[src/rtl/cmd_pkg.sv]
// cmd_pkg: shared definitions for the UART command parser.
//   - command codes recognised after the escape byte
//   - parser FSM state encoding
//   - UART receiver FSM state encoding
package cmd_pkg;

  localparam logic [7:0] CMD_ESC  = 8'h00;
  localparam logic [7:0] CMD_RST  = 8'hFF;
  localparam logic [7:0] CMD_PAT0 = 8'h10;
  localparam logic [7:0] CMD_PAT1 = 8'h11;

  typedef enum logic [1:0] {
    IDLE = 2'd0,
    CMD  = 2'd1,
    ARG  = 2'd2,
    DATA = 2'd3
  } parse_state_t;

  typedef enum logic [1:0] {
    RX_IDLE  = 2'd0,
    RX_START = 2'd1,
    RX_DATA  = 2'd2,
    RX_STOP  = 2'd3
  } rx_state_t;

endpackage

[src/rtl/cmd_uart_rx.sv]
// uart_rx: 8N1 UART receiver, LSB first, mid-bit sampling.
// Ports:
//   clk   - system clock
//   rst   - asynchronous active-high reset
//   din   - raw serial line (idle high), synchronised internally
//   data  - received byte, stable while valid is high
//   valid - one-cycle strobe for a byte whose stop bit was high
// Parameter CLKS_PER_BIT: clk cycles per UART bit.
module uart_rx #(
  parameter int CLKS_PER_BIT = 868
) (
  input  logic       clk,
  input  logic       rst,
  input  logic       din,
  output logic [7:0] data,
  output logic       valid
);
  import cmd_pkg::*;

  localparam int CW = (CLKS_PER_BIT > 2) ? $clog2(CLKS_PER_BIT) : 2;
  localparam logic [CW-1:0] HALF = CW'(CLKS_PER_BIT / 2 - 1);
  localparam logic [CW-1:0] FULL = CW'(CLKS_PER_BIT - 1);

  logic          sync1_q, sync2_q, prev_q;
  rx_state_t     state_q, state_d;
  logic [CW-1:0] clkCnt_q, clkCnt_d;
  logic [2:0]    bitIdx_q, bitIdx_d;
  logic [7:0]    shift_q, shift_d;
  logic          valid_q, valid_d;

  // Synchroniser plus one extra flop so a true falling edge can be seen;
  // all three reset to the idle-high line level.
  always_ff @(posedge clk or posedge rst) begin
    if (rst) begin
      sync1_q <= 1'b1;
      sync2_q <= 1'b1;
      prev_q  <= 1'b1;
    end else begin
      sync1_q <= din;
      sync2_q <= sync1_q;
      prev_q  <= sync2_q;
    end
  end

  always_ff @(posedge clk or posedge rst) begin
    if (rst) begin
      state_q  <= RX_IDLE;
      clkCnt_q <= '0;
      bitIdx_q <= '0;
      shift_q  <= '0;
      valid_q  <= 1'b0;
    end else begin
      state_q  <= state_d;
      clkCnt_q <= clkCnt_d;
      bitIdx_q <= bitIdx_d;
      shift_q  <= shift_d;
      valid_q  <= valid_d;
    end
  end

  // Start is armed only by a high-to-low transition, so a low stop bit
  // left on the line does not immediately look like a new start bit.
  always_comb begin
    state_d  = state_q;
    clkCnt_d = clkCnt_q;
    bitIdx_d = bitIdx_q;
    shift_d  = shift_q;
    valid_d  = 1'b0;
    case (state_q)
      RX_IDLE: begin
        clkCnt_d = '0;
        bitIdx_d = '0;
        if (prev_q && !sync2_q) state_d = RX_START;
      end
      RX_START: begin
        if (clkCnt_q == HALF) begin
          clkCnt_d = '0;
          state_d  = sync2_q ? RX_IDLE : RX_DATA;
        end else begin
          clkCnt_d = clkCnt_q + CW'(1);
        end
      end
      RX_DATA: begin
        if (clkCnt_q == FULL) begin
          clkCnt_d = '0;
          shift_d  = {sync2_q, shift_q[7:1]};
          bitIdx_d = bitIdx_q + 3'd1;
          if (bitIdx_q == 3'd7) state_d = RX_STOP;
        end else begin
          clkCnt_d = clkCnt_q + CW'(1);
        end
      end
      RX_STOP: begin
        if (clkCnt_q == FULL) begin
          clkCnt_d = '0;
          valid_d  = sync2_q;
          state_d  = RX_IDLE;
        end else begin
          clkCnt_d = clkCnt_q + CW'(1);
        end
      end
      default: state_d = RX_IDLE;
    endcase
  end

  assign data  = shift_q;
  assign valid = valid_q;

endmodule

[src/rtl/cmd.sv]
// cmd: UART byte-stream command parser.
// Frames: 0x00 escapes into command mode (0xFF reset pulse, 0x10/0x11 set a
// pattern register from the next byte); a nonzero first byte N announces N
// payload bytes that are forwarded on data_out/data_valid.
// Ports:
//   clk, rst   - clock, asynchronous active-high reset
//   din        - UART receive line
//   rst_out    - one-cycle pulse on the reset command
//   data_out   - payload byte, qualified by data_valid
//   data_valid - one-cycle payload strobe
//   pattern0/1 - registers written by commands 0x10/0x11
module cmd #(
  parameter int CLKS_PER_BIT = 868
) (
  input  logic       clk,
  input  logic       rst,
  input  logic       din,
  output logic       rst_out,
  output logic [7:0] data_out,
  output logic       data_valid,
  output logic [7:0] pattern0,
  output logic [7:0] pattern1
);
  import cmd_pkg::*;

  logic [7:0]   rxData;
  logic         rxValid;

  parse_state_t state_q, state_d;
  logic [7:0]   cnt_q, cnt_d;
  logic         code_q, code_d;
  logic [7:0]   pattern0_q, pattern0_d;
  logic [7:0]   pattern1_q, pattern1_d;
  logic         rstOut_q, rstOut_d;
  logic         dataValid_q, dataValid_d;
  logic [7:0]   dataOut_q, dataOut_d;

  uart_rx #(.CLKS_PER_BIT(CLKS_PER_BIT)) u_rx (
    .clk   (clk),
    .rst   (rst),
    .din   (din),
    .data  (rxData),
    .valid (rxValid)
  );

  always_ff @(posedge clk or posedge rst) begin
    if (rst) begin
      state_q     <= IDLE;
      cnt_q       <= '0;
      code_q      <= 1'b0;
      pattern0_q  <= '0;
      pattern1_q  <= '0;
      rstOut_q    <= 1'b0;
      dataValid_q <= 1'b0;
      dataOut_q   <= '0;
    end else begin
      state_q     <= state_d;
      cnt_q       <= cnt_d;
      code_q      <= code_d;
      pattern0_q  <= pattern0_d;
      pattern1_q  <= pattern1_d;
      rstOut_q    <= rstOut_d;
      dataValid_q <= dataValid_d;
      dataOut_q   <= dataOut_d;
    end
  end

  // code_q only needs to tell the two pattern commands apart: 1 selects
  // pattern1. data_out keeps the last payload byte between strobes.
  always_comb begin
    state_d     = state_q;
    cnt_d       = cnt_q;
    code_d      = code_q;
    pattern0_d  = pattern0_q;
    pattern1_d  = pattern1_q;
    rstOut_d    = 1'b0;
    dataValid_d = 1'b0;
    dataOut_d   = dataOut_q;
    if (rxValid) begin
      case (state_q)
        IDLE: begin
          if (rxData == CMD_ESC) begin
            state_d = CMD;
          end else begin
            cnt_d   = rxData;
            state_d = DATA;
          end
        end
        CMD: begin
          state_d = IDLE;
          if (rxData == CMD_RST) begin
            rstOut_d = 1'b1;
          end else if (rxData == CMD_PAT0 || rxData == CMD_PAT1) begin
            code_d  = (rxData == CMD_PAT1);
            state_d = ARG;
          end
        end
        ARG: begin
          if (code_q) pattern1_d = rxData;
          else        pattern0_d = rxData;
          state_d = IDLE;
        end
        DATA: begin
          dataOut_d   = rxData;
          dataValid_d = 1'b1;
          cnt_d       = cnt_q - 8'd1;
          if (cnt_q == 8'd1) state_d = IDLE;
        end
        default: state_d = IDLE;
      endcase
    end
  end

  assign rst_out    = rstOut_q;
  assign data_out   = dataOut_q;
  assign data_valid = dataValid_q;
  assign pattern0   = pattern0_q;
  assign pattern1   = pattern1_q;

endmodule

[config.mk]
export PLATFORM = ihp-sg13g2
export DESIGN_NAME = cmd
export DESIGN_NICKNAME = d
export VERILOG_FILES = /design/src/rtl/cmd_pkg.sv /design/src/rtl/cmd_uart_rx.sv /design/src/rtl/cmd.sv
export SDC_FILE = /design/constraint.sdc
export NUM_CORES = 1
export LEC_CHECK = 0
export ABC_AREA = 1
export BUFFER_PORTS_ARGS = -buffer_cell sg13g2_buf_4
export CAP_MARGIN = 15
export CORE_ASPECT_RATIO = 1.2
export CORE_UTILIZATION = 40
export DETAILED_ROUTE_END_ITERATION = 6
export PLACE_DENSITY_LB_ADDON = 0.05
export REMOVE_ABC_BUFFERS = 1
export SKIP_LAST_GASP = 1
export SYNTH_ARGS = -nofsm -noshare
export SYNTH_HDL_FRONTEND = slang
export SYNTH_HIERARCHICAL = 1
export SYNTH_SLANG_ARGS = --single-unit
[constraint.sdc]
create_clock -name clk -period 1.39 [get_ports clk]
set_input_delay 0.2085 -clock clk [delete_from_list [all_inputs] [get_ports clk]]
set_output_delay 0.2085 -clock clk [all_outputs]
set_load 0.02 [all_outputs]
* Word level (Yosys, flattened, before mapping)
Index checks and enable logic that the tools add are counted.
Storage, ports and cells: bits in registers 64, input bits 3, output and inout bits 26, logic and storage cells 85
Cells by class: $add $sub $neg 3, eq/ne operators 20, multiplexer cells 26, bitwise logic cells 2, reductions and logical operators 18
Operators by type and width (number):
- one-hot mux 10 bit (3 select lines) | 1
- two-way mux 10 bit | 2
- two-way mux 2 bit | 10
- == test 8 x 5 -> 1 bit (second input constant) | 2
- one-hot mux 2 bit (4 select lines) | 2
- one-hot mux 8 bit (2 select lines) | 1
- adder 10 x 1 -> 10 bit (second input constant) | 1
- == test 10 bit (second input constant) | 1
- == test 10 x 9 -> 1 bit (second input constant) | 1
- inequality test 2 x 1 -> 1 bit (second input constant) | 5
- AND reduction 3 bit | 3
- == test 2 bit (second input constant) | 4
- == test 8 x 1 -> 1 bit (second input constant) | 1
- == test 8 bit (second input constant) | 1
- logical NOT 8 bit | 1
- two-way mux 8 bit | 1
- AND reduction 2 bit | 4
- subtractor 8 x 1 -> 8 bit (second input constant) | 1
- two-way mux 1 bit | 7
- one-hot mux 3 bit (2 select lines) | 1
- AND reduction 5 bit | 1
- == test 2 x 1 -> 1 bit (second input constant) | 2
- logical NOT 2 bit | 2
- inequality test 2 bit (second input constant) | 2
- 10 further kinds | 12

* Logic depth before layout (Yosys ltp)
Gate-level depths: netlist of run 1.
depth in word-level cells 5, gate-level depth with buffers 8, mapped depth without buffers 8

* Hierarchy
The synthesis of run 1 kept the hierarchy.
By module, submodules not included:
- cmd | instances 1, cells each 196, area an instance 3155.2 µm², sequential area each 1812.6 µm²
- uart_rx | instances 1, cells each 127, area an instance 2239.0 µm², sequential area each 1322.7 µm²

* Worst setup path after synthesis of run 1
OpenSTA, ideal clock, no wires.
path type reg2reg, from reg u_rx.clkCnt_q[0], to reg u_rx.shift_q[4], in the netlist u_rx/data[4], setup time 122 ps, arrival time 842 ps, data required time 1268 ps, path slack 426 ps, stages on the path, launching flop included 6, buffers on the path 0, cell sequence dfrbpq_1 inv_4 nor3_2 nand3_1 nor2_2 mux2_1
On the way: longest elaborated chain between the ends 2
RTL lines:
- from (decl) | line cmd_uart_rx.sv:26 | logic [CW-1:0] clkCnt_q, clkCnt_d;
- from (signal assigned) | line cmd_uart_rx.sv:54 | clkCnt_q <= clkCnt_d;
- == test 10 bit | line cmd_uart_rx.sv:84 | if (clkCnt_q == FULL) begin
- AND reduction 2 bit (no source line)
- to (signal assigned) | line cmd_uart_rx.sv:56 | shift_q <= shift_d;
- to (decl) | line cmd_uart_rx.sv:28 | logic [7:0] shift_q, shift_d;
Every way passes these cells. A chain may end at the register's enable or synchronous reset.

==> key figures, run 1 <==
Timing
  • Hold_ws: 222 ps
  • Setup Viol. Count Final: 0
  • Skew final: 2.14 ps
  • PnR worst setup slack: ~260 ps
  • Slew Limit Fails: 0
  • Tmin final: 1130 ps
  • Max-fanout violation count: 1
  • Setup_tns: 0 ps
  • Worst-Margin Slew: 218 ps
  • Hold Fails Final Rpt: 0
  • Worst rel slew slack: 91.3%
  • RSZ-0062 raised after global routing: no
  • Final worst path period share: 81.4%
  • F_max: 0.884 GHz

Setup path
  • Critical path data required time: 1590 ps
  • Setup CP Type: register to register
  • CP Max Fanout: 8
  • CP startpoint kind: register
  • Reg2Reg Depth: 6
  • Capturing point of the worst reg2reg path: data_out[5]$_DFFE_PP0P_
  • R2r setup slk: 260 ps
  • Crit path capture type: register
  • Reg2Reg Launch Point: state_q[1]$_DFFE_PP0P_
  • Arrival time of the worst setup path: about 1300 ps

Synthesis
  • Area leader, netlist: dfrbpq_1
  • Yosys warning count: 4
  • Seq/Total Area, Yosys: 58.1%
  • Dominant cells by area after synthesis: dfrbpq_1, nand2_1, o21ai_1
  • #FFs+latches synth: 64
  • Post-Synthesis Cells: 323
  • Synth top area share: around three fifths
  • Top FF cell, synth: dfrbpq_1
  • Post-synthesis cell area: 0.00539 mm2
  • Syn_area_per_cell: between 15 and 20 um2
  • Synth cell types: 30

Min path
  • Hold EP: u_rx/sync2_q$_DFF_PP1_
  • Hold_sp: u_rx/sync1_q$_DFF_PP1_
  • Cells on Worst Hold Path: 0
  • Hold Crit Class: register to register

Clock network
  • Post-CTS Resized: 0
  • Max clock buf depth: 2
  • Num CTS Buffers: 17
  • CTS tree: built
  • Hold_buf cts: 1
  • H-tree Lvls: 4
  • Postcts setup bufs: 0
  • Clk sinks: 64
  • Clock root cell: buf_4
  • Worst-skew pair later-pin latency: 330 ps
  • Clock Pin Slew Worst Setup and Hold Paths: 30 ps

Die
  • I/O Pins: 29
  • Die ar.: 0.0229 mm2
  • Die H: 162 um
  • # rows: 33
  • Die X: 141 um
  • Tapcells: 0
  • Core Footprint: 0.0132 mm2
  • Initial Util: 41.0%

Flow run
  • Max-cap viol count: 0

Run status
  • Status: complete, but fails checks
  • Violated checks: fanout limit

Layout
  • Ant. Diodes: 0
  • Share of cells above drive strength 1: between 15 and 20%
  • Area grow syn2layout: 16.4%
  • NumNets Final: 388
  • Post-Layout Cell Count: 383

Routing
  • Drt via density: 5.86
  • Post-Route WL: 8740 um
  • 1st-iter DRT viols: about 110
  • Drt drc: 0
  • Vias: 2,243
  • Antenna viol nets, final: 0
  • Post-DR wirelength/cell: between 20 and 25 um
  • First drt pass iteration count: 4

Global route
  • GRT Total Usage: 5.72%
  • Initial antenna violation count: 0
  • Vias in the first global route: ~2,300
  • First-pass GRT wire length: between 10,000 and 15,000 um
  • Grt ovf: 0
  • Largest net degree at the start of global routing: 17

Placed design
  • Routability Congestion: between 0.4 and 0.5
  • Place WS: 243 ps
  • Port bufs: 28
  • Dpl hpwl: 6690 um
  • Placed cell count: 365

Pwr
  • Cell Pwr Density: 681 mW/mm2
  • Peak VDD IR: approximately 5400 uV
  • Leakage power: 460 nW
[sequential cells by signal (all words and copies together) (netlist names), 2 cells and up]
signal / count
data_out: 8
u_rx/state_q: 2
u_rx/bitIdx_q: 3
pattern1: 8
u_rx/clkCnt_q: 10
cnt_q: 8
pattern0: 8
state_q: 2
u_rx/data: 8
[critical path, cell delays in order (launching register included)]
cell and delay [ps]:
dfrbpq_1 230, nand2_2 140, nor2_2 180, buf_1 170, buf_1 160, nor2_1 50, a21oi_1 70
[cells in the mapped netlist, drive strengths merged, types with 2 or more instances]
library cell  instances
a21oi                20
a21o                  2
inv                  38
nor4                  3
nand2                69
nand2b                3
nor2b                 5
o21ai                36
nand4                 2
and3                  4
buf                   5
xnor2                 2
nand3                 9
dfrbpq               64
mux2                  7
nor3                 13
nor2                 37
[placed cells by master, fill, tap and decap left out]
cell type,count
a21o_1,2
a21oi_1,20
and2_1,1
and3_1,4
and4_1,1
buf_1,18
buf_2,1
buf_4,29
buf_8,16
dfrbpq_1,64
dlygate4sd3_1,1
inv_1,35
inv_2,2
inv_4,1
mux2_1,7
nand2_1,61
nand2_2,8
nand2b_1,2
nand2b_2,1
nand3_1,9
nand3b_1,1
nand4_1,2
nor2_1,35
nor2_2,2
nor2b_1,3
nor2b_2,2
nor3_1,8
nor3_2,5
nor4_1,3
o21ai_1,36
xnor2_1,2
xor2_1,1
[metrics by stage]
step                area [um2]  utilization [%]  power, W
detailed placement        5870             44.6   0.00295
finish                    6280             47.7   0.00428
floorplan                 5320                -   0.00286
CTS                       6280             47.7   0.00432
global route              6280             47.7   0.00444
global placement          5870             44.6   0.00295
[logic make-up after synthesis]
| family | count (synthesis) | synth area share (%) |
|---|---|---|
| and+or+nand+nor | 148 | 23.5 |
| DFF | 64 | 58.1 |
| AOI/OAI and AO/OA | 58 | 9.89 |
| buffers and inverters | 43 | 5.31 |
| muxes | 7 | 2.35 |
| xor gates and xnor gates | 3 | 0.807 |
[report_power, final]
part	switching [W]	internal (W)
clock	0.000484	0.000865
combinational	0.000190	0.000101
sequential	0.0000546	0.00258
total	0.000728	0.00355
[how the worst max path moves through the flow]
stage	from	endpoint	slack, ps	depth (start not counted)
2_1_floorplan	rst	cnt_q[0]$_DFFE_PP0P_	330	1
3_3_place_gp	state_q[1]$_DFFE_PP0P_	data_out[6]$_DFFE_PP0P_	250	6
3_5_place_dp	u_rx/clkCnt_q[0]$_DFF_PP0_	u_rx/data[5]$_DFFE_PP0P_	240	6
4_1_cts	u_rx/clkCnt_q[0]$_DFF_PP0_	u_rx/data[5]$_DFFE_PP0P_	230	6
5_1_grt	u_rx/clkCnt_q[0]$_DFF_PP0_	u_rx/data[5]$_DFFE_PP0P_	140	6
6_report	state_q[1]$_DFFE_PP0P_	data_out[5]$_DFFE_PP0P_	260	6
[per-layer routing]
metal   up-vias  part of all wire [%]  routed length [um]  track usage [%]
Metal3       16                    41                3620             8.39
Metal1     1230                     -                   -                -
Metal2      997                    58                5050             15.3
Metal5        -                     0                   0                0
Metal4        0                  0.85                  74                0
[layout make-up]
type / instances / area (um2)
fillers: 791 / 6890
flip-flops and latches: 64 / 3140
multi-input cells: 216 / 1970
repair buffers: 48 / 562
clock buffers: 17 / 392
inverters: 38 / 216
No activity file was read; power rests on OpenSTA's default activity.
==> inputs of run 2 (changes only) <==
- clock period: 1.39 -> 1.1 ns (I/O delays scaled with it)
==> key figures, run 2 (synthesis results as in run 1) <==
Global route
  • Grt ovf: 0
  • Initial antenna violation count: 0
  • GRT Total Usage: between 5 and 6%
  • Largest net degree at the start of global routing: 17
  • Vias in the first global route: 2,323
  • First-pass GRT wire length: between 10,000 and 15,000 um

Layout
  • Commonest non-fill, non-tap cells in the layout: dfrbpq_1, nand2_1, o21ai_1
  • Register with the most flip-flops: u_rx/clkCnt_q
  • Ant. Diodes: 0
  • Post-Layout Cell Count: 401
  • Max reg flops: 10
  • Number of fill cells: ~770
  • Share of cells above drive strength 1: 20.2%
  • Most common cell after layout, fill and taps aside: dfrbpq_1
  • NumNets Final: between 400 and 500
  • Area grow syn2layout: 21.4%
  • Final core utilization: 49.7%

Die
  • Tapcells: 0
  • Die X: 141 um
  • Die ar.: between 0.02 and 0.025 mm2
  • I/O Pins: 29
  • Die H: ~160 um
  • Core Footprint: 0.0132 mm2
  • # rows: 33
  • Initial Util: 41.0%

Placed design
  • Dpl hpwl: 6860 um
  • Place WS: 49.0 ps
  • Port bufs: 28
  • Placed cell count: 376
  • Routability Congestion: approximately 0.44

Setup path
  • Crit path capture type: register
  • Crit-path cells: nand2_2 > nor2b_2 > nand2_2 > nor2b_2 > nand3_1 > buf_1 > a21oi_1
  • CP Max Fanout: 5
  • Worst path slowest cell: dfrbpq_1
  • Setup CP Type: register to register
  • Worst Path Buf+Inv: 1
  • CP startpoint kind: register
  • Arrival time of the worst setup path: 1230 ps
  • Critical path data required time: 1310 ps
  • CP peak stage delay: 220 ps
  • Crit path max-delay family: simple AND/OR/NAND/NOR gates

Clock network
  • Worst-skew pair later-pin latency: 330 ps
  • Clock root cell: buf_4
  • Max clock buf depth: 2
  • Clock Pin Slew Worst Setup and Hold Paths: 30 ps
  • Num CTS Buffers: 17
  • H-tree Lvls: 4
  • CTS tree: built
  • Clk sinks: 64

Timing
  • F_max: 0.975 GHz
  • Setup_tns: 0 ps
  • Skew final: 3.30 ps
  • Final worst path period share: 93.2%
  • PnR worst setup slack: 74.8 ps
  • Worst rel slew slack: 91.5%
  • Max-fanout violation count: 1
  • Worst-Margin Slew: roughly 210 ps
  • Hold Fails Final Rpt: 0
  • Tmin final: 1030 ps
  • Slew Limit Fails: 0
  • Setup Viol. Count Final: 0
  • RSZ-0062 raised after global routing: yes

Pwr
  • Leakage power: about 450 nW
  • Cell Pwr Density: slightly above 800 mW/mm2
  • Peak VDD IR: 10,800 uV

Routing
  • Routed Metal2 length: 5160 um
  • Metal3 Routed Length: 3620 um
  • Drt drc: 0
  • Top sig layer: Metal5
  • Post-Route WL: 9140 um
  • Drt via density: 5.96
  • Metal4 Routed Length: 338 um
  • First drt pass iteration count: 4
  • Post-DR wirelength/cell: 22.8 um
  • Vias: 2,391
  • Antenna viol nets, final: 0
  • 1st-iter DRT viols: about 150

Min path
  • Hold Crit Class: input pin to asynchronous set/reset pin

Run status
  • Violated checks: fanout limit
  • Status: complete, but fails checks

Flow run
  • Max-cap viol count: 0
run 2: changes by cell type in the layout (fill, tap and decap cells not counted):
cell and change:
buf_2 +3, buf_4 +2, dfrbpq_1 -1, buf_8 +7, dfrbpq_2 +1, nand2_1 -1, buf_1 +6, nand2_2 +1
run 2: repair_timing:
| action | in CTS | in global routing |
|---|---|---|
| setup buffers | 0 | 7 |
| setup endpoints to repair | 0 | 18 |
| gates resized for setup | 0 | 3 |
| hold buffers | 1 | 0 |
| endpoints found under the hold margin | 1 | 0 |
run 2: stage by stage:
| step | total power (W) | area [um2] | hold slack [ps] |
|---|---|---|---|
| floorplan | 0.00362 | 5320 | 184 |
| global placement | 0.00375 | 6070 | 223 |
| finish | 0.00544 | 6550 | 181 |
| global route | 0.00565 | 6550 | 173 |
| CTS | 0.00548 | 6480 | 175 |
| detailed placement | 0.00375 | 6070 | 217 |
run 2: final timing paths:
check | startpoint | slack (ps) | cells past startpoint | end
setup / recovery | u_rx/clkCnt_q[1]$_DFF_PP0_ | 70 | 7 | u_rx/clkCnt_q[8]$_DFF_PP0_
hold / removal | rst | 180 | 2 | pattern1[5]$_DFFE_PP0P_
setup reg to reg | u_rx/clkCnt_q[1]$_DFF_PP0_ | 70 | 7 | u_rx/clkCnt_q[8]$_DFF_PP0_
hold reg to reg | u_rx/sync1_q$_DFF_PP1_ | 220 | 0 | u_rx/sync2_q$_DFF_PP1_
max in group asynchronous | rst | 690 | 4 | pattern0[1]$_DFFE_PP0P_
min in group clk | u_rx/sync1_q$_DFF_PP1_ | 220 | 0 | u_rx/sync2_q$_DFF_PP1_
run 2: report_power, final:
group	switching, W	internal, W	total (W)
clock network	0.000611	0.00109	0.00171
registers	0.0000589	0.00327	0.00333
logic	0.000254	0.000151	0.000405
total	0.000924	0.00451	0.00544
run 2: area by class of cell:
| type | count | area [um2] | area share [%] |
|---|---|---|---|
| Multi-Input combinational cell | 216 | 1980 | 30.2 |
| Inverter | 38 | 216 | 3.30 |
| Clock buffer | 17 | 392 | 5.99 |
| Sequential cell | 64 | 3140 | 47.9 |
| Timing Repair Buffer | 66 | 827 | 12.6 |
run 2: per-layer routing:
metal | vias to the layer above | GRT usage [%]
Metal1 | 1275 | -
Metal2 | 1055 | 16.0
Metal3 | 59 | 8.33
Metal4 | 2 | 0.101
Metal5 | - | 0
